This run uses the IHP SG13G2 PDK with a modified .lib file. The gates' delay, capacitance and power values were changed, so the results differ from those of the original IHP SG13G2. The other PDK files (.lef, .gds, wire RC) are unchanged.

$ cat src/rtl/phase_sequencer.sv
// Four-phase, multi-round sequencer that drives an external regressive seconds counter.
// Periods and round count are captured at start, so the inputs may change freely mid-sequence.
module phase_sequencer (
    input  logic        clock,
    input  logic        reset,
    input  logic        go,
    input  logic        pause,
    input  logic        abort,
    input  logic [15:0] phase_periods,
    input  logic [3:0]  num_rounds,
    input  logic        timer_finished,
    output logic [3:0]  timer_period,
    output logic        timer_start,
    output logic        timer_reset,
    output logic [1:0]  phase_index,
    output logic [3:0]  rounds_left,
    output logic        busy,
    output logic        done,
    output logic [2:0]  state_dbg
);

    typedef enum logic [2:0] {
        S_IDLE   = 3'd0,
        S_LOAD   = 3'd1,
        S_RUN    = 3'd2,
        S_PAUSED = 3'd3,
        S_NEXT   = 3'd4,
        S_DONE   = 3'd5
    } state_t;

    state_t      state_q, state_nxt;
    logic [15:0] periods_q, periods_nxt;
    logic [1:0]  phase_q, phase_nxt;
    logic [3:0]  rounds_q, rounds_nxt;
    logic        fin_prev_q;
    logic        fin_rise;
    logic [3:0]  cur_period;

    assign fin_rise    = timer_finished & ~fin_prev_q;
    assign cur_period  = periods_q[{phase_q, 2'b00} +: 4];
    assign phase_index = phase_q;
    assign rounds_left = rounds_q;
    assign state_dbg   = state_q;

    always_ff @(posedge clock) begin
        if (reset) begin
            state_q    <= S_IDLE;
            periods_q  <= 16'd0;
            phase_q    <= 2'd0;
            rounds_q   <= 4'd0;
            fin_prev_q <= 1'b0;
        end else begin
            state_q   <= state_nxt;
            periods_q <= periods_nxt;
            phase_q   <= phase_nxt;
            rounds_q  <= rounds_nxt;
            // Cleared on reload so a finished flag left over from the previous phase cannot fire early.
            fin_prev_q <= (state_q == S_LOAD) ? 1'b0 : timer_finished;
        end
    end

    always_comb begin
        state_nxt    = state_q;
        periods_nxt  = periods_q;
        phase_nxt    = phase_q;
        rounds_nxt   = rounds_q;
        timer_period = cur_period;
        timer_start  = 1'b0;
        timer_reset  = 1'b0;
        busy         = 1'b1;
        done         = 1'b0;

        case (state_q)
            S_IDLE: begin
                busy         = 1'b0;
                timer_reset  = 1'b1;
                timer_period = 4'd0;
                if (go && (num_rounds != 4'd0)) begin
                    periods_nxt = phase_periods;
                    rounds_nxt  = num_rounds;
                    phase_nxt   = 2'd0;
                    state_nxt   = S_LOAD;
                end
            end
            S_LOAD: begin
                timer_reset = 1'b1;
                state_nxt   = (cur_period != 4'd0) ? S_RUN : S_NEXT;
            end
            S_RUN: begin
                timer_start = 1'b1;
                if (fin_rise) begin
                    state_nxt = S_NEXT;
                end else if (pause) begin
                    state_nxt = S_PAUSED;
                end
            end
            S_PAUSED: begin
                if (fin_rise) begin
                    state_nxt = S_NEXT;
                end else if (!pause) begin
                    state_nxt = S_RUN;
                end
            end
            S_NEXT: begin
                if (phase_q != 2'd3) begin
                    phase_nxt = phase_q + 2'd1;
                    state_nxt = S_LOAD;
                end else if (rounds_q > 4'd1) begin
                    rounds_nxt = rounds_q - 4'd1;
                    phase_nxt  = 2'd0;
                    state_nxt  = S_LOAD;
                end else begin
                    rounds_nxt = 4'd0;
                    state_nxt  = S_DONE;
                end
            end
            S_DONE: begin
                done      = 1'b1;
                phase_nxt = 2'd0;
                state_nxt = S_IDLE;
            end
            default: begin
                state_nxt = S_IDLE;
            end
        endcase

        // Abort outranks every transition above, including a coincident finish.
        if (abort && (state_q != S_IDLE)) begin
            state_nxt  = S_IDLE;
            phase_nxt  = 2'd0;
            rounds_nxt = 4'd0;
        end
    end

endmodule

$ cat config.mk
export PLATFORM = ihp-sg13g2
export DESIGN_NAME = phase_sequencer
export DESIGN_NICKNAME = d
export VERILOG_FILES = /design/src/rtl/phase_sequencer.sv
export SDC_FILE = /design/constraint.sdc
export NUM_CORES = 1
export LEC_CHECK = 0
export BUFFER_PORTS_ARGS = -buffer_cell sg13g2_buf_2
export CORE_UTILIZATION = 45
export DETAILED_ROUTE_END_ITERATION = 16
export LIB_FILES = /design/modified/sg13g2_stdcell_typ_1p20V_25C.lib
export PLACE_DENSITY = 0.81
export REMOVE_ABC_BUFFERS = 1
export SETUP_SLACK_MARGIN = 0.5
export SLEW_MARGIN = 40
export SYNTH_ARGS = -nofsm -noshare
export SYNTH_HDL_FRONTEND = slang
export SYNTH_SLANG_ARGS = --single-unit
$ cat constraint.sdc
create_clock -name clock -period 2.1 [get_ports clock]
set_input_delay 0.105 -clock clock [delete_from_list [all_inputs] [get_ports clock]]
set_output_delay 0.105 -clock clock [all_outputs]
set_load 0.01 [all_outputs]
$ cat ihp-sg13g2_excerpts/config.mk
# Some lines of ihp-sg13g2/config.mk
# A value set with ?= is a default, which the design's own settings replace.
export DONT_USE_CELLS += \
sg13g2_lgcp_1 \
sg13g2_sighold \
sg13g2_slgcp_1 \
sg13g2_dfrbp_2
export MIN_ROUTING_LAYER    ?= Metal2
export MAX_ROUTING_LAYER    ?= Metal5
$ cat ihp-sg13g2_excerpts/tech.lef
# Some lines of ihp-sg13g2/lef/sg13g2_tech.lef
LAYER Metal1
  TYPE ROUTING ;
  DIRECTION HORIZONTAL ;
  PITCH 0.42 ;
  WIDTH 0.16 ;
END Metal1
LAYER Metal2
  TYPE ROUTING ;
  DIRECTION VERTICAL ;
  PITCH 0.48 ;
  WIDTH 0.20 ;
END Metal2
LAYER Metal3
  TYPE ROUTING ;
  DIRECTION HORIZONTAL ;
  PITCH 0.42 ;
  WIDTH 0.20 ;
END Metal3
LAYER Metal4
  TYPE ROUTING ;
  DIRECTION VERTICAL ;
  PITCH 0.48 ;
  WIDTH 0.20 ;
END Metal4
LAYER Metal5
  TYPE ROUTING ;
  DIRECTION HORIZONTAL ;
  PITCH 0.42 ;
  WIDTH 0.20 ;
END Metal5
# Some lines of ihp-sg13g2/lef/sg13g2_stdcell.lef
SITE CoreSite
  CLASS CORE ;
  SIZE 0.48 BY 3.78 ;
END CoreSite
$ cat ihp-sg13g2_excerpts/setRC.tcl
# Some lines of ihp-sg13g2/setRC.tcl
# Resistance in kohm and capacitance in pF, per um of wire. Final timing uses extracted values instead.
set_layer_rc -layer Metal2 -resistance 2.53519E-03 -capacitance 1.69121E-04
set_layer_rc -layer Metal3 -resistance 1.54329E-03 -capacitance 1.82832E-04
set_layer_rc -layer Metal4 -resistance 6.31424E-04 -capacitance 1.66454E-04
set_layer_rc -layer Metal5 -resistance 6.84051E-04 -capacitance 8.57431E-05
set_wire_rc -signal -resistance 2.07259E-03 -capacitance 1.73072E-04
set_wire_rc -clock -resistance 2.48603E-03 -capacitance 1.44812E-04
$ cat ihp-sg13g2_excerpts/modified/cells.lib
/* Modified .lib (not the original IHP SG13G2 values) */
/* An excerpt, not the whole library; the values are the modified ones that the flow read. Cells:
   for some kinds of gate, the type with the most instances after synthesis of run 1. Some cells of
   the worst setup path after synthesis of run 1 are included. Delay tables are given for some arcs
   of that path, cut to the rows and columns near its slews and loads. Of an arc's conditions, only
   those that set its delay on the path are kept. Further tables are examples, with their first few
   index points only. Other cells, attributes and tables are omitted. */
/* /design/modified/sg13g2_stdcell_typ_1p20V_25C.lib (modified) */
library (sg13g2_stdcell_typ_1p20V_25C) {
  delay_model : table_lookup;
  capacitive_load_unit (1,pf);
  leakage_power_unit : "1pW";
  time_unit : "1ns";
  voltage_unit : "1V";
  nom_voltage : 1.2;
  power_lut_template (POWER_7x7ds1) {
    variable_1 : input_transition_time;
    variable_2 : total_output_net_capacitance;
  }
  lu_table_template (TIMING_DELAY_7x7ds1) {
    variable_1 : input_net_transition;
    variable_2 : total_output_net_capacitance;
  }
  power_lut_template (passive_POWER_7x1ds1) {
    variable_1 : input_transition_time;
  }
  cell (sg13g2_a21oi_1) {
    area : 9.072;
    cell_leakage_power : 88.1473;
    pin (Y) {
      direction : "output";
      function : "!((A1*A2)+B1)";
      internal_power () {
        related_pin : "B1";
        rise_power (POWER_7x7ds1) {
          index_1 ("0.0186, 0.0966");
          index_2 ("0.001, 0.0234, 0.039");
          values ( \
            "0.00310874, 0.003729, 0.00367178", \
            "0.00302634, 0.00338401, 0.00345059" \
          );
        }
      }
    }
    pin (A1) {
      direction : "input";
      capacitance : 0.00241114;
      rise_capacitance : 0.00238874;
      fall_capacitance : 0.00243354;
    }
    pin (A2) {
      direction : "input";
      capacitance : 0.00243959;
      rise_capacitance : 0.00247666;
      fall_capacitance : 0.00240253;
    }
    pin (B1) {
      direction : "input";
      capacitance : 0.00230263;
      rise_capacitance : 0.00235904;
      fall_capacitance : 0.00224623;
    }
  }
  cell (sg13g2_a221oi_1) {
    area : 14.5152;
    pin (Y) {
      direction : "output";
      function : "!((A1*A2)+(B1*B2)+C1)";
      timing () {
        related_pin : "B2";
        timing_sense : negative_unate;
        timing_type : combinational;
        when : "(A1 * !A2 * B1 * !C1)";
        cell_rise (TIMING_DELAY_7x7ds1) {
          index_1 ("0.0186, 0.0966");
          index_2 ("0.001, 0.0234");
          values ( \
            "0.101969, 0.291555", \
            "0.129454, 0.320711" \
          );
        }
      }
    }
    pin (A1) {
      direction : "input";
      capacitance : 0.00237324;
      rise_capacitance : 0.002353;
      fall_capacitance : 0.00239348;
    }
    pin (A2) {
      direction : "input";
      capacitance : 0.00240198;
      rise_capacitance : 0.00244061;
      fall_capacitance : 0.00236335;
    }
    pin (B1) {
      direction : "input";
      capacitance : 0.00233962;
      rise_capacitance : 0.00233297;
      fall_capacitance : 0.00234628;
    }
    pin (B2) {
      direction : "input";
      capacitance : 0.00241647;
      rise_capacitance : 0.0024682;
      fall_capacitance : 0.00236475;
    }
    pin (C1) {
      direction : "input";
      capacitance : 0.00228472;
      rise_capacitance : 0.0023467;
      fall_capacitance : 0.00222274;
    }
  }
  cell (sg13g2_and2_1) {
    area : 9.072;
    cell_leakage_power : 64.6767;
    pin (X) {
      direction : "output";
      function : "(A*B)";
      timing () {
        related_pin : "A";
        timing_sense : positive_unate;
        timing_type : combinational;
        cell_rise (TIMING_DELAY_7x7ds1) {
          index_1 ("0.0186, 0.0966, 0.174");
          index_2 ("0.001, 0.0234");
          values ( \
            "0.0450823, 0.0918558", \
            "0.0669713, 0.114407", \
            "0.0813355, 0.129333" \
          );
        }
      }
    }
    pin (A) {
      direction : "input";
      capacitance : 0.00213575;
      rise_capacitance : 0.00213727;
      fall_capacitance : 0.00213422;
    }
    pin (B) {
      direction : "input";
      capacitance : 0.00213034;
      rise_capacitance : 0.00217518;
      fall_capacitance : 0.0020855;
    }
  }
  cell (sg13g2_buf_4) {
    area : 14.5152;
    cell_leakage_power : 172.051;
    pin (X) {
      direction : "output";
      function : "A";
      timing () {
        related_pin : "A";
        timing_sense : positive_unate;
        timing_type : combinational;
        cell_rise (TIMING_DELAY_7x7ds1) {
          index_1 ("0.0186, 0.0966");
          index_2 ("0.001, 0.0936");
          values ( \
            "0.0573988, 0.118642", \
            "0.0911752, 0.153377" \
          );
        }
      }
    }
    pin (A) {
      direction : "input";
      capacitance : 0.00377619;
      rise_capacitance : 0.00393638;
      fall_capacitance : 0.00361601;
    }
  }
  cell (sg13g2_dfrbpq_1) {
    area : 48.9888;
    cell_leakage_power : 219.522;
    pin (Q) {
      direction : "output";
      function : "IQ";
      timing () {
        related_pin : "CLK";
        timing_sense : non_unate;
        timing_type : rising_edge;
        cell_rise (TIMING_DELAY_7x7ds1) {
          index_1 ("0.0186, 0.0966");
          index_2 ("0.001, 0.0234, 0.039");
          values ( \
            "0.0844085, 0.11964, 0.143031", \
            "0.104697, 0.140239, 0.163692" \
          );
        }
      }
    }
    pin (CLK) {
      direction : "input";
      capacitance : 0.0025758;
      rise_capacitance : 0.0027615;
      fall_capacitance : 0.00235916;
      internal_power () {
        rise_power (passive_POWER_7x1ds1) {
          index_1 ("0.0186, 0.0966, 0.174");
          values ( \
            "0.010384, 0.0100209, 0.0100457" \
          );
        }
      }
    }
    pin (D) {
      direction : "input";
      capacitance : 0.00132025;
      rise_capacitance : 0.00131086;
      fall_capacitance : 0.00132964;
    }
    pin (RESET_B) {
      direction : "input";
      capacitance : 0.00473059;
      rise_capacitance : 0.00473983;
      fall_capacitance : 0.00472289;
    }
    ff (IQ,IQN) {
      clear : "RESET_B'";
      clocked_on : "CLK";
      next_state : "D";
    }
  }
  cell (sg13g2_inv_1) {
    area : 5.4432;
    cell_leakage_power : 36.5419;
    pin (Y) {
      direction : "output";
      function : "!(A)";
      timing () {
        related_pin : "A";
        timing_sense : negative_unate;
        timing_type : combinational;
        cell_rise (TIMING_DELAY_7x7ds1) {
          index_1 ("0.0186, 0.0966");
          index_2 ("0.001, 0.0234");
          values ( \
            "0.0148066, 0.0611258", \
            "0.02868, 0.0917129" \
          );
        }
      }
    }
    pin (A) {
      direction : "input";
      capacitance : 0.00252336;
      rise_capacitance : 0.0025689;
      fall_capacitance : 0.00247782;
    }
  }
  cell (sg13g2_mux4_1) {
    area : 38.1024;
    cell_leakage_power : 223.188;
    pin (X) {
      direction : "output";
      function : "(A0*(!S0*!S1))+(A1*(S0*!S1))+(A2*(!S0*S1))+(A3*(S0*S1))";
      timing () {
        related_pin : "S0";
        timing_sense : negative_unate;
        timing_type : combinational;
        when : "(A2 * !A3 * S1)";
        cell_fall (TIMING_DELAY_7x7ds1) {
          index_1 ("0.0186, 0.0966");
          index_2 ("0.001, 0.0234");
          values ( \
            "0.148075, 0.209592", \
            "0.178165, 0.239576" \
          );
        }
      }
    }
    pin (A0) {
      direction : "input";
      capacitance : 0.00294934;
      rise_capacitance : 0.00299543;
      fall_capacitance : 0.00290326;
    }
    pin (A1) {
      direction : "input";
      capacitance : 0.00292532;
      rise_capacitance : 0.00296858;
      fall_capacitance : 0.00288208;
    }
    pin (A2) {
      direction : "input";
      capacitance : 0.00294791;
      rise_capacitance : 0.00299217;
      fall_capacitance : 0.00290366;
    }
    pin (A3) {
      direction : "input";
      capacitance : 0.00301338;
      rise_capacitance : 0.00305639;
      fall_capacitance : 0.00297035;
    }
    pin (S0) {
      direction : "input";
      capacitance : 0.00874371;
      rise_capacitance : 0.0104205;
      fall_capacitance : 0.00706691;
    }
    pin (S1) {
      direction : "input";
      capacitance : 0.00531913;
      rise_capacitance : 0.0053777;
      fall_capacitance : 0.00526057;
    }
  }
  cell (sg13g2_nand2_1) {
    area : 7.2576;
    cell_leakage_power : 68.2463;
    pin (Y) {
      direction : "output";
      function : "!(A*B)";
      internal_power () {
        related_pin : "B";
        rise_power (POWER_7x7ds1) {
          index_1 ("0.0186, 0.0966, 0.174");
          index_2 ("0.001, 0.0234, 0.039");
          values ( \
            "0.00266623, 0.00286789, 0.00283415", \
            "0.00245771, 0.00268182, 0.00268893", \
            "0.00261673, 0.00259753, 0.00264826" \
          );
        }
      }
    }
    pin (A) {
      direction : "input";
      capacitance : 0.00308795;
      rise_capacitance : 0.00313257;
      fall_capacitance : 0.00304332;
    }
    pin (B) {
      direction : "input";
      capacitance : 0.00318659;
      rise_capacitance : 0.00331275;
      fall_capacitance : 0.00306041;
    }
  }
  cell (sg13g2_nand2b_1) {
    area : 9.072;
    pin (Y) {
      direction : "output";
      function : "!(!A_N*B)";
      timing () {
        related_pin : "A_N";
        timing_sense : positive_unate;
        timing_type : combinational;
        cell_fall (TIMING_DELAY_7x7ds1) {
          index_1 ("0.0186, 0.0966");
          index_2 ("0.001, 0.0234");
          values ( \
            "0.0357107, 0.090451", \
            "0.0540691, 0.109148" \
          );
        }
      }
    }
    pin (A_N) {
      direction : "input";
      capacitance : 0.00239913;
      rise_capacitance : 0.00243115;
      fall_capacitance : 0.00236712;
    }
    pin (B) {
      direction : "input";
      capacitance : 0.00323715;
      rise_capacitance : 0.00336377;
      fall_capacitance : 0.00311053;
    }
  }
  cell (sg13g2_nor3_1) {
    area : 9.072;
    cell_leakage_power : 79.8706;
    pin (Y) {
      direction : "output";
      function : "!(A+B+C)";
      timing () {
        related_pin : "A";
        timing_sense : negative_unate;
        timing_type : combinational;
        cell_rise (TIMING_DELAY_7x7ds1) {
          index_1 ("0.0186, 0.0966, 0.174");
          index_2 ("0.001, 0.0234, 0.039");
          values ( \
            "0.0583426, 0.209458, 0.313228", \
            "0.0777784, 0.230268, 0.334364", \
            "0.089582, 0.246759, 0.351017" \
          );
        }
      }
    }
    pin (A) {
      direction : "input";
      capacitance : 0.00252922;
      rise_capacitance : 0.00249491;
      fall_capacitance : 0.00256353;
    }
    pin (B) {
      direction : "input";
      capacitance : 0.0025387;
      rise_capacitance : 0.00253063;
      fall_capacitance : 0.00254678;
    }
    pin (C) {
      direction : "input";
      capacitance : 0.00243496;
      rise_capacitance : 0.00249999;
      fall_capacitance : 0.00236993;
    }
  }
  cell (sg13g2_o21ai_1) {
    area : 9.072;
    cell_leakage_power : 100.046;
    pin (Y) {
      direction : "output";
      function : "!((A1+A2)*B1)";
      timing () {
        related_pin : "A1";
        timing_sense : negative_unate;
        timing_type : combinational;
        cell_rise (TIMING_DELAY_7x7ds1) {
          index_1 ("0.0186, 0.0966, 0.174");
          index_2 ("0.001, 0.0234");
          values ( \
            "0.0340892, 0.11405", \
            "0.0486276, 0.130576", \
            "0.0580808, 0.14472" \
          );
        }
      }
    }
    pin (A1) {
      direction : "input";
      capacitance : 0.00313554;
      rise_capacitance : 0.00322169;
      fall_capacitance : 0.0030494;
    }
    pin (A2) {
      direction : "input";
      capacitance : 0.00310676;
      rise_capacitance : 0.00328061;
      fall_capacitance : 0.0029329;
    }
    pin (B1) {
      direction : "input";
      capacitance : 0.00298496;
      rise_capacitance : 0.00306865;
      fall_capacitance : 0.00290127;
    }
  }
  cell (sg13g2_or2_1) {
    area : 9.072;
    cell_leakage_power : 48.2559;
    pin (X) {
      direction : "output";
      function : "(A+B)";
    }
    pin (A) {
      direction : "input";
      capacitance : 0.00214781;
      rise_capacitance : 0.00213959;
      fall_capacitance : 0.00215603;
    }
    pin (B) {
      direction : "input";
      capacitance : 0.00199849;
      rise_capacitance : 0.0020436;
      fall_capacitance : 0.00195338;
    }
  }
  cell (sg13g2_or4_1) {
    area : 14.5152;
    pin (X) {
      direction : "output";
      function : "(A+B+C+D)";
      timing () {
        related_pin : "B";
        timing_sense : positive_unate;
        timing_type : combinational;
        cell_fall (TIMING_DELAY_7x7ds1) {
          index_1 ("0.0186, 0.0966, 0.174");
          index_2 ("0.001, 0.0234, 0.039");
          values ( \
            "0.125114, 0.185098, 0.213552", \
            "0.143417, 0.203509, 0.232088", \
            "0.157083, 0.217596, 0.246337" \
          );
        }
      }
    }
    pin (A) {
      direction : "input";
      capacitance : 0.00225143;
      rise_capacitance : 0.00226289;
      fall_capacitance : 0.00223997;
    }
    pin (B) {
      direction : "input";
      capacitance : 0.00217252;
      rise_capacitance : 0.00220306;
      fall_capacitance : 0.00214199;
    }
    pin (C) {
      direction : "input";
      capacitance : 0.00214402;
      rise_capacitance : 0.00218837;
      fall_capacitance : 0.00209968;
    }
    pin (D) {
      direction : "input";
      capacitance : 0.00207259;
      rise_capacitance : 0.00216332;
      fall_capacitance : 0.00198187;
    }
  }
  cell (sg13g2_tiehi) {
    area : 7.2576;
    cell_leakage_power : 24.9684;
    pin (L_HI) {
      direction : "output";
      function : "1";
    }
  }
  cell (sg13g2_xor2_1) {
    area : 14.5152;
    cell_leakage_power : 103.498;
    pin (X) {
      direction : "output";
      function : "(A^B)";
      timing () {
        related_pin : "A";
        timing_sense : non_unate;
        timing_type : combinational;
        cell_rise (TIMING_DELAY_7x7ds1) {
          index_1 ("0.0186, 0.0966");
          index_2 ("0.001, 0.0234, 0.039");
          values ( \
            "0.0510918, 0.16588, 0.244499", \
            "0.0759855, 0.194677, 0.273551" \
          );
        }
      }
    }
    pin (A) {
      direction : "input";
      capacitance : 0.00448131;
      rise_capacitance : 0.00453465;
      fall_capacitance : 0.00442797;
    }
    pin (B) {
      direction : "input";
      capacitance : 0.00400578;
      rise_capacitance : 0.00406908;
      fall_capacitance : 0.00394247;
    }
  }
}
# results with the modified .lib
### Yosys cells after proc, flatten, opt, wreduce, memory -nomap -nowiden

Cells that the tools add are included.

| word-level totals | value |
|---|---|
| bits in registers | 26 |
| logic and storage cells | 59 |
| bits of input ports | 26 |

| cells by class | value |
|---|---|
| mux-type cells | 22 |
| shifts and indexed selects | 1 |
| equal/unequal tests | 11 |
| bitwise gates (word level) | 2 |
| $lt $le $gt $ge | 1 |
| reduce and logical (&&, ||, !) cells | 15 |
| add/sub/neg operators | 2 |

Operator list:

| operator | number |
|---|---|
| 3-bit two-way mux | 8 |
| 4-bit two-way mux | 4 |
| 16-bit by 5-bit variable part select with 4-bit output | 1 |
| 3-bit case mux with 5 select lines | 1 |
| 3-bit != test (second input constant) | 3 |
| 3-bit AND reduction | 3 |
| 4-bit case mux with 2 select lines | 1 |
| 4-bit nonzero test | 2 |
| 3-bit by 2-bit == test with 1-bit output (second input constant) | 2 |
| 3-bit == test (second input constant) | 2 |
| 2-bit two-way mux | 3 |
| 2-bit != test (second input constant) | 3 |
| 2-bit case mux with 3 select lines | 1 |
| 3-bit nonzero test | 2 |
| 2-bit OR reduction | 3 |
| 4-bit by 1-bit greater-than comparator with 1-bit output (second input constant) | 1 |
| 1-bit two-way mux | 4 |
| 4-bit by 1-bit subtractor with 4-bit output (second input constant) | 1 |
| 3-bit by 1-bit == test with 1-bit output (second input constant) | 1 |
| 3-bit zero test | 1 |
| 2-bit by 1-bit adder with 2-bit output (second input constant) | 1 |
| 1-bit logical AND | 2 |
| 2-bit AND reduction | 1 |
| 2-bit nonzero test | 1 |
| other kinds (2) | 2 |

### Logic depth before layout (Yosys ltp)

Gate-level depths: netlist of run 1.

| depth | value |
|---|---|
| depth in word-level cells | 4 |
| mapped depth | 8 |
| mapped depth without buffers | 5 |

### Worst setup path after synthesis of run 1

Ideal clock, no wire load.

| timing | value |
|---|---|
| path kind | flip-flop to flip-flop |
| start point | register phase_q[0], in the netlist phase_index[0] |
| end point | register state_q[2], in the netlist state_dbg[2] |
| data required time | 2.027 ns |
| clock period less this slack | 0.724 ns |
| arrival | 0.651 ns |
| path slack | 1.376 ns |
| stages on the path, launching flop included | 6 |
| path through | dfrbpq_1 buf_4 mux4_1 or4_1 nand2b_1 a221oi_1 |

| between the ends | value |
|---|---|
| longest elaborated chain between the ends | 4 |
| elaborated cells between the ends (all ways) | 6 |
| classes of those cells | eq/ne (1); shift (1); mux (3); reduce/logical (1) |

RTL lines:

| element | line | source |
|---|---|---|
| start, declared | 33 | `logic [1:0] phase_q, phase_nxt;` |
| start signal, assigned | 55 | `phase_q <= phase_nxt;` |
| 16-bit by 5-bit variable part select with 4-bit output | 40 | `assign cur_period = periods_q[{phase_q, 2'b00} +: 4];` |
| 4-bit nonzero test | 87 | `state_nxt = (cur_period != 4'd0) ? S_RUN : S_NEXT;` |
| 3-bit two-way mux | 87 |  |
| 3-bit case mux with 5 select lines * | 73 | `case (state_q)` |
| end signal, assigned | 53 | `state_q <= state_nxt;` |
| end, declared | 31 | `state_t state_q, state_nxt;` |

Mark *: on every way between the ends. The rest lies on a longest branch, timed or not.
A chain may end at the register's enable or synchronous reset.

### Worst setup path after layout of run 1

| timing | value |
|---|---|
| start point | register phase_q[0], in the netlist phase_index[0] |
| end point | output port timer_period[1] |

| between the ends | value |
|---|---|
| longest elaborated chain between the ends | 2 |

RTL lines:

| element | line | source |
|---|---|---|
| 16-bit by 5-bit variable part select with 4-bit output | 40 |  |
| 4-bit two-way mux | 73 |  |
| end, declared | 12 | `output logic [3:0] timer_period,` |

No other way between the ends.

### Use of the excerpt's cells after synthesis of run 1

Cells by type:

| cell type | number | area of all instances (µm²) |
|---|---|---|
| nand2_1 | 34 | 246.8 |
| dfrbpq_1 | 26 | 1273.7 |
| a21oi_1 | 20 | 181.4 |
| nor3_1 | 9 | 81.6 |
| a221oi_1 | 8 | 116.1 |
| and2_1 | 6 | 54.4 |
| inv_1 | 5 | 27.2 |
| mux4_1 | 4 | 152.4 |
| buf_4 | 4 | 58.1 |
| nand2b_1 | 4 | 36.3 |
| xor2_1 | 2 | 29.0 |
| o21ai_1 | 2 | 18.1 |
| or2_1 | 2 | 18.1 |
| or4_1 | 1 | 14.5 |
| tiehi | 1 | 7.3 |
| other types (18) | 33 | 379.2 |
| all cells | 161 | 2694.3 |

### Slew, load and delay along the worst setup path after synthesis of run 1

Ideal clock, no wire load.

| launch | value |
|---|---|
| path kind | flip-flop to flip-flop |
| launch clock arrival | 0.0000 ns |

Arcs:

| cell type | arc | edges | input slew (ns) | load capacitance (pF) | cell delay (ns) |
|---|---|---|---|---|---|
| dfrbpq_1 | CLK to Q | rise to rise | 0.0000 | 0.0139 | 0.0999 |
| buf_4 | A to X | rise to rise | 0.0361 | 0.0476 | 0.0959 |
| mux4_1 | S0 to X | rise to fall | 0.0516 | 0.0042 | 0.1697 |
| or4_1 | B to X | fall to fall | 0.0321 | 0.0048 | 0.1385 |
| nand2b_1 | A_N to Y | fall to fall | 0.0330 | 0.0024 | 0.0424 |
| a221oi_1 | B2 to Y | fall to rise | 0.0174 | 0.0013 | 0.1042 |

| end of the path | value |
|---|---|
| arrival | 0.6505 ns |
| data required time | 2.0266 ns |
| path slack | 1.3760 ns |

# results with the modified .lib
==> impl_metrics.tcl, run 1 <==
set metrics [dict create \
    cts-root-buf "buf_4" \
    pre_cts_ws_ps 1242 \
    drt-initial-drc-count 104 \
    maxCapViolations 0 \
    antenna_found_initial 0 \
    slew_headroom 0.9177 \
    drv_fanout 0 \
    row_count 20 \
    cp_max_fo 8 \
    area_growth_pct 22.15 \
    insertion_delay_ps 150 \
    cp_top_family "buffers and inverters" \
    yosys.area.top_type_share 0.4727 \
    coreArea_um2 5806 \
    cts_setup_buffers 0 \
    yosysWarningCount 1 \
    tightest_slew_ps 206.4 \
    postCtsHoldBufs 0 \
    ys_ff_latch 26 \
    power.density_nw_per_um2 393.1 \
    grt_pass1_vias 1438 \
    drive_above_1_share 0.2246 \
    grt_start_max_net_pins 9 \
    drtAntennaViolNets 0 \
    gp_congestion 0.5235 \
    yosysSeqAreaShare 0.4727 \
    hpwl_mm 4.481 \
    avgRoutedWirePerCell_um 22.41 \
    critPathBufInv 2 \
    cts_resized 0 \
    slowest_stage "mux4_1" \
    overflow 0 \
    vias 1338 \
    grt_setup_unrepaired "no" \
    leakage_uw 0.07748 \
    nets 262 \
    io_buffers 42 \
    place_area_um2 3201 \
    ys_top_cells_by_area "dfrbpq_1 47%, nand2_1 9.2%, a21oi_1 6.7%" \
    htree_levels 2 \
    cts_sinks 26 \
    grt_usage 0.06287 \
    die_h_um 112.4 \
    yosysUniqueCellTypes 33 \
    finClkSkew_ps 4.223 \
    maxSlewViolCount 0 \
    synth_area_leader_cell "dfrbpq_1" \
    die_area_um2 12630 \
    timing.final.crit_share 0.4053 \
    drc 0 \
    fin_area_um2 3291 \
    diodes 0 \
    ir_drop_mv 8.081 \
    critPathRequiredTime_ps 2000 \
    die_w_um 112.4 \
    avgViaCountPerCell 5.669 \
    syn_inst 161 \
    tapCellCount 0 \
    cts_buffers 5 \
    routed_wirelength_mm 5.289 \
    tns_ps 0 \
    multi_input_area_um2 1246 \
    fmax_ghz 1.175 \
    ios 43 \
    status "complete, no violations" \
    start_util 0.4641 \
    start_kind "register" \
    whs_ps 67.31 \
    nFillCells 338 \
    end_kind "primary output" \
    finalPower_uw 1294 \
    grt_pass1_wl_mm 8.740 \
    cpPeakStageDelay_ps 200 \
    crit_arrival_ps 750 \
    hold_path.class "in2reg" \
    synth.avg_cell_area_um2 16.74 \
    cts_tree "done" \
    fin_crit_ps 851.1 \
    clk_pin_slew_worst_paths_ps 40 \
    regArea_um2 1274 \
    critical_path_class "reg2out" \
    report.final.setup_viol 0 \
    firstDrtPassIters 4 \
    worst_slack_ps 1249 \
    path_cells "buf_1 -> mux4_1 -> and2_1 -> buf_2" \
    clk_path_buf_depth 2 \
    hold_viol_final 0 \
    syn-cell-area_um2 2694 \
]
## synthesized netlist by cell type
master	n
a21oi_1	20
tiehi	1
nor2_1	8
or4_1	1
buf_2	1
nor4_1	2
and2_1	6
mux4_1	4
buf_1	2
and3_1	1
dfrbpq_1	26
nand3b_1	1
xnor2_1	1
nand3_1	1
a22oi_1	1
nand4_1	1
inv_1	5
xor2_1	2
buf_4	4
or3_1	1
nand2_1	34
inv_4	1
nor3_1	9
a221oi_1	8
o21ai_1	2
a21o_1	3
nor3_2	2
nor2b_1	3
nand2b_1	4
and4_1	1
buf_8	2
or2_1	2
nor4_2	1
## through the flow
stage	util	instances
after floorplan	-	177
after global placement	0.5513	229
after detailed placement	0.5513	229
after CTS	0.5669	236
after global routing	0.5669	236
final	0.5669	236
## sequential cells by signal, indices dropped and copies added, names as in the netlist
| signal | flops |
|---|---|
| periods_q | 16 |
| fin_prev_q | 1 |
| phase_index | 2 |
| rounds_left | 4 |
| state_dbg | 3 |
## worst reg2reg max path: cells and delay by family (launching register included)
family	cells	stage delay, ps
and+or+nand+nor	3	360
buffers and inverters	2	230
DFF	1	130
AOI/OAI and AO/OA	1	70
## cell families (layout without fill, tap and decap cells)
kind of cell    count (synthesis)  count (layout)  synth area share
simple gates                   78              78            0.2545
compound gates                 34              34            0.1353
flops                          26              26            0.4727
buf+inv                        15              65           0.06195
mux                             4               4           0.05657
xor+xnor                        3               3           0.01616
other cells                     1              26          0.002694
## metal layers
metal / track usage / up-vias / wire length [um]
Metal5: 0 / - / 0
Metal4: 0.001156 / 0 / 113
Metal3: 0.09968 / 24 / 2386
Metal2: 0.1580 / 598 / 2790
Metal1: - / 716 / -
## cell usage in the layout, fill, tap and decap left out, drive strengths merged, types with 2 or more instances in the layout
cell,netlist,layout
mux4,4,4
xor2,2,2
and2,6,6
inv,6,6
o21ai,2,2
a21oi,20,20
a221oi,8,8
nand2,34,34
nor2b,3,3
nor2,8,8
buf,9,59
nor3,11,11
nor4,3,3
nand2b,4,4
dfrbpq,26,26
tiehi,1,26
a21o,3,3
or2,2,2
## area by class of cell
type | instances | share of cell area
flip-flops and latches | 26 | 0.3870
repair buffers | 52 | 0.1378
inverters | 6 | 0.01158
tie cells | 26 | 0.05733
multi-input cells | 119 | 0.3787
clock buffers | 7 | 0.02756
## report_power, final
part	switching [uW]	internal, uW
logic	147	164
registers	31.8	703
clock network	99.4	148
## final timing paths
path | startpoint | to | slack (ps) | cells after the start
setup reg to reg | state_dbg[0] | periods_q[14] | 1250 | 6
setup / recovery | phase_index[0] | timer_period[1] | 1250 | 4
hold / removal | timer_finished | fin_prev_q | 70 | 3
hold reg to reg | periods_q[2] | periods_q[2] | 180 | 2
Power figures use the tool's default switching activity.
==> run 2: changes to the inputs <==
==> constraint.sdc (replaced) <==
create_clock -name clock -period 0.8 [get_ports clock]
set_input_delay 0.04 -clock clock [delete_from_list [all_inputs] [get_ports clock]]
set_output_delay 0.04 -clock clock [all_outputs]
set_load 0.01 [all_outputs]
# results with the modified .lib
==> run 2 against run 1 <==
Against the previous run: core utilization grew 18 points; register-to-register slack lost 1300 ps; global-route usage grew 0.53 points; worst hold slack lost 72 ps; the flow now finishes with violations (hold timing, setup timing); die area is the same; clock skew grew 3.6 ps; flip-flop and latch count is the same; cell count grew 22%; clock-buffer cell count is the same; worst setup slack lost 1300 ps; routed wire length grew 34%; clock power grew to 2.7 times the previous value; largest cell class is now multi-input gates.
==> impl_metrics.tcl, run 2 (synthesis gave the netlist of run 1 again) <==
set metrics [dict create \
    report.final.setup_viol 2 \
    regArea_um2 1290 \
    largest_reg_flops 16 \
    grt_pass1_wl_mm 9.547 \
    cpPeakStageDelay_ps 170 \
    avgViaCountPerCell 5.721 \
    multi_input_area_um2 1428 \
    leakage_uw 0.06644 \
    avgRoutedWirePerCell_um 24.62 \
    nets 313 \
    ff2ff_setup_slack_ps -7 \
    reg2reg_depth 6 \
    ios 43 \
    drv_fanout 0 \
    routed_wirelength_mm 7.067 \
    firstDrtPassIters 4 \
    maxSlewViolCount 0 \
    hold_path_end "fin_prev_q" \
    die_h_um 112.4 \
    grt_usage 0.06818 \
    die_area_um2 12630 \
    cts_tree "done" \
    power.density_nw_per_um2 1052 \
    maxCapViolations 0 \
    status "finished, violations left" \
    pre_cts_ws_ps 27.49 \
    top_register "periods_q" \
    hpwl_mm 4.333 \
    gp_congestion 0.5236 \
    start_util 0.4641 \
    grt_setup_unrepaired "yes" \
    cp_top_family "simple AND/OR/NAND/NOR gates" \
    insertion_delay_ps 160 \
    diodes 0 \
    path_cells "nor3_2 -> buf_1 -> nand3b_1 -> buf_2 -> a221oi_1 -> nor3_1" \
    critPathBufInv 2 \
    ir_drop_mv 12.41 \
    drtAntennaViolNets 0 \
    crit_arrival_ps 900 \
    rr_startpoint "state_dbg[0]" \
    drive_above_1_share 0.4564 \
    grt_start_max_net_pins 9 \
    violations "hold timing, setup timing" \
    whs_ps -5.110 \
    coreArea_um2 5806 \
    tns_ps -12.52 \
    tapCellCount 0 \
    hold_path_startpoint "timer_finished" \
    critical_path_class "reg2reg" \
    clk_path_buf_depth 2 \
    hold_path.class "in2reg" \
    tightest_slew_ps 190.1 \
    layout_commonest_cell "buf_2" \
    r2r-end "rounds_left[2]" \
    nFillCells 233 \
    grt_pass1_vias 1560 \
    place_area_um2 3262 \
    clk_pin_slew_worst_paths_ps 40 \
    cts_sinks 26 \
    fin_crit_ps 807.0 \
    start_kind "register" \
    htree_levels 2 \
    overflow 0 \
    slew_headroom 0.9242 \
    antenna_found_initial 0 \
    vias 1642 \
    cp_max_fo 6 \
    fmax_ghz 1.239 \
    cts_buffers 5 \
    final_cell_mix "48 x buf_2, 33 x buf_1, 26 x tiehi, 18 x buf_8" \
    timing.final.crit_share 1.009 \
    fin_util 0.7453 \
    area_growth_pct 60.61 \
    io_buffers 42 \
    row_count 20 \
    drc 0 \
    slowest_stage "a221oi_1" \
    end_kind "register" \
    fin_area_um2 4327 \
    cts-root-buf "buf_4" \
    min_path_cells 3 \
    worst_slack_ps -6.973 \
    critPathRequiredTime_ps 900 \
    finClkSkew_ps 7.838 \
    drt-initial-drc-count 169 \
    hold_viol_final 1 \
    die_w_um 112.4 \
]
-- run 2: routing by layer --
layer | vias to the layer above | routed length [um] | track usage
Metal5 | - | 15 | 0
Metal4 | 2 | 418 | 0.002697
Metal3 | 70 | 2767 | 0.1011
Metal2 | 752 | 3864 | 0.1792
Metal1 | 818 | - | -
-- run 2: how the worst max path moves through the flow --
stage / from / to / slack (ps) / cells past startpoint
final: state_dbg[0] / rounds_left[2] / -7 / 6
after global routing: state_dbg[0] / rounds_left[0] / -40 / 7
after CTS: phase_index[1] / state_dbg[2] / 90 / 4
after detailed placement: state_dbg[0] / periods_q[5] / 30 / 6
after global placement: phase_index[0] / state_dbg[2] / 50 / 4
after floorplan: state_dbg[1] / rounds_left[0] / 9 / 4
-- run 2: per-stage QoR --
step / total power (uW) / cells / hold WS, ps
2_1_floorplan: 2435 / 177 / 75.35
3_3_place_gp: 2805 / 235 / 152.8
3_5_place_dp: 2828 / 235 / 150.7
4_1_cts: 3789 / 263 / -7.572
5_1_grt: 4719 / 287 / -10.62
6_report: 4551 / 287 / -5.110
-- run 2: worst reg2reg max path: stages (launching register included) --
cell	delay, ps
dfrbpq_2	120
nor3_2	150
buf_1	100
nand3b_1	80
buf_2	80
a221oi_1	170
nor3_1	50
-- run 2: repair_timing --
item                                   4_1_cts  5_1_grt
resized for setup                           38       60
setup buffers                               21       24
pin swaps                                   19       34
setup endpoints to repair                   43       43
endpoints found under the hold margin        2        4
-- run 2: cell type report --
class,count,share of cell area
inverters,6,0.008805
multi-input cells,119,0.3300
flip-flops and latches,26,0.2981
tie cells,26,0.04361
repair buffers,103,0.2985
clock buffers,7,0.02096
-- run 2: power breakdown --
group	internal, uW	switching, uW
Combinational	1290	631
Sequential	1860	99.7
Clock	388	287
==> run 3: changes to the inputs <==
--- a/config.mk
+++ b/config.mk
@@ -9,7 +9,7 @@
 export CORE_UTILIZATION = 45
 export DETAILED_ROUTE_END_ITERATION = 16
 export LIB_FILES = /design/modified/sg13g2_stdcell_typ_1p20V_25C.lib
-export PLACE_DENSITY = 0.81
+export PLACE_DENSITY_LB_ADDON = 0.3
 export REMOVE_ABC_BUFFERS = 1
 export SETUP_SLACK_MARGIN = 0.5
 export SLEW_MARGIN = 40
# results with the modified .lib
==> run 3 against run 2 <==
Against the previous run: the run ends with hold timing unresolved; critical path depth unchanged; clock power down 1%; final area decreased by 8.0%; non-clock buffer count down 16; clock-buffer cell count did not move; total power shrank 9.9%; die area did not move; flip-flop and latch count did not move; first-iteration DRC count is 41% lower; cell count is 5.6% lower; via count down 9.3%; sequential power hardly changed; critical path type unchanged; critical endpoint unchanged.
==> impl_metrics.tcl, run 3 (synthesis gave the netlist of run 1 again) <==
set metrics [dict create \
    slew_headroom 0.9278 \
    hold_viol_final 1 \
    cts_buffers 5 \
    critical_path_class "reg2reg" \
    violations "hold timing" \
    firstDrtPassIters 4 \
    drt-initial-drc-count 99 \
    drive_above_1_share 0.4576 \
    overflow 0 \
    power.density_nw_per_um2 1030 \
    hold_path_startpoint "timer_finished" \
    status "finished, violations left" \
    ios 43 \
    grt_usage 0.07017 \
    die_h_um 112.4 \
    area_growth_pct 47.74 \
    crit_arrival_ps 820 \
    tightest_slew_ps 181.2 \
    coreArea_um2 5806 \
    tns_ps 0 \
    leakage_uw 0.06831 \
    reg2reg_depth 6 \
    path_cells "nor3_2 -> buf_1 -> nand3b_1 -> buf_2 -> a221oi_1 -> nor3_1" \
    nets 297 \
    vias 1489 \
    tapCellCount 0 \
    diodes 0 \
    cpPeakStageDelay_ps 160 \
    gp_congestion 0.4922 \
    grt_pass1_wl_mm 9.698 \
    cts-root-buf "buf_4" \
    io_buffers 42 \
    insertion_delay_ps 160 \
    drtAntennaViolNets 0 \
    maxCapViolations 0 \
    hpwl_mm 4.549 \
    finClkSkew_ps 4.398 \
    antenna_found_initial 0 \
    layout.cells.non_filler 271 \
    hold_path_end "fin_prev_q" \
    top_register "periods_q" \
    hold_path.class "in2reg" \
    fin_crit_ps 731.9 \
    clk_path_buf_depth 2 \
    critPathRequiredTime_ps 890 \
    avgRoutedWirePerCell_um 22.99 \
    r2r-end "rounds_left[2]" \
    start_util 0.4641 \
    htree_levels 2 \
    ir_drop_mv 8.631 \
    cts_tree "done" \
    final_cell_mix "50 x buf_2, 26 x tiehi, 24 x buf_1, 18 x nand2_1" \
    slowest_stage "a221oi_1" \
    end_kind "register" \
    rr_startpoint "state_dbg[0]" \
    cts_sinks 26 \
    row_count 20 \
    drv_fanout 0 \
    cp_top_family "simple AND/OR/NAND/NOR gates" \
    die_area_um2 12630 \
    grt_start_max_net_pins 9 \
    start_kind "register" \
    whs_ps -2.344 \
    avgViaCountPerCell 5.494 \
    critPathBufInv 2 \
    drc 0 \
    grt_pass1_vias 1506 \
    maxSlewViolCount 0 \
    grt_setup_unrepaired "yes" \
    fmax_ghz 1.366 \
    report.final.setup_viol 0 \
    largest_reg_flops 16 \
    fin_util 0.6856 \
    clk_pin_slew_worst_paths_ps 40 \
    routed_wirelength_mm 6.229 \
    ff2ff_setup_slack_ps 70 \
    layout_commonest_cell "buf_2" \
    timing.final.crit_share 0.9148 \
    dpl.cell_count 235 \
    cp_max_fo 5 \
    die_w_um 112.4 \
    min_path_cells 3 \
]
==> run 3: changes by cell type in the layout (fill, tap and decap cells not counted), sizes merged <==
cell,delta
buf,-16
==> run 3: routing by layer <==
layer | part of all wire | GRT usage | routed length [um] | up-vias
Metal5 | 0.0035 | 0 | 22 | -
Metal2 | 0.58 | 0.1965 | 3612 | 670
Metal4 | 0.026 | 0 | 163 | 2
Metal3 | 0.39 | 0.09708 | 2430 | 31
Metal1 | - | - | - | 786
==> run 3: power by group <==
part           switching, uW  total (uW)  internal [uW]
Combinational            546        1490            945
Clock                    277         665            388
Sequential              85.5        1940           1860
Total                    908        4100           3190
==> run 3: area by class of cell <==
| cell class | instances | area (um2) |
|---|---|---|
| sequential | 26 | 1290 |
| clock buffer | 7 | 90.72 |
| multi-input combinational | 119 | 1426 |
| tie | 26 | 188.7 |
| inverter | 6 | 39.92 |
| fill | 293 | 1825 |
| timing repair buffer | 87 | 945.3 |
==> run 3: what timing repair did <==
| action | in CTS | in global routing |
|---|---|---|
| setup buffers | 20 | 9 |
| gates resized for setup | 67 | 16 |
| hold endpoints to repair | 1 | 13 |
| setup endpoints to repair | 43 | 43 |
| pin swaps | 35 | 8 |
==> run 3: worst max-delay path by stage <==
| stage | start | depth (start not counted) | to | slack, ps |
|---|---|---|---|---|
| 2_1_floorplan | state_dbg[1] | 4 | rounds_left[0] | 9 |
| 3_3_place_gp | phase_index[0] | 4 | phase_index[1] | 30 |
| 3_5_place_dp | phase_index[0] | 4 | phase_index[1] | 20 |
| 4_1_cts | phase_index[1] | 4 | state_dbg[2] | 110 |
| 5_1_grt | state_dbg[0] | 6 | rounds_left[2] | 20 |
| 6_report | state_dbg[0] | 6 | rounds_left[2] | 70 |
==> run 3: through the flow <==
stage	hold WS, ps	area (um2)	worst slack [ps]	power, uW
finish	-2.344	3981	68.13	4099
global route	-12.40	3981	20.33	4272
CTS	-9.572	3810	111.0	3884
detailed placement	151.7	3248	23.27	2814
global placement	149.4	3248	31.48	2797
floorplan	75.35	2747	8.897	2435
==> run 3: worst min-delay path: stages <==
cell and delay (ps):
buf_2 50, inv_1 30, nor3_2 20
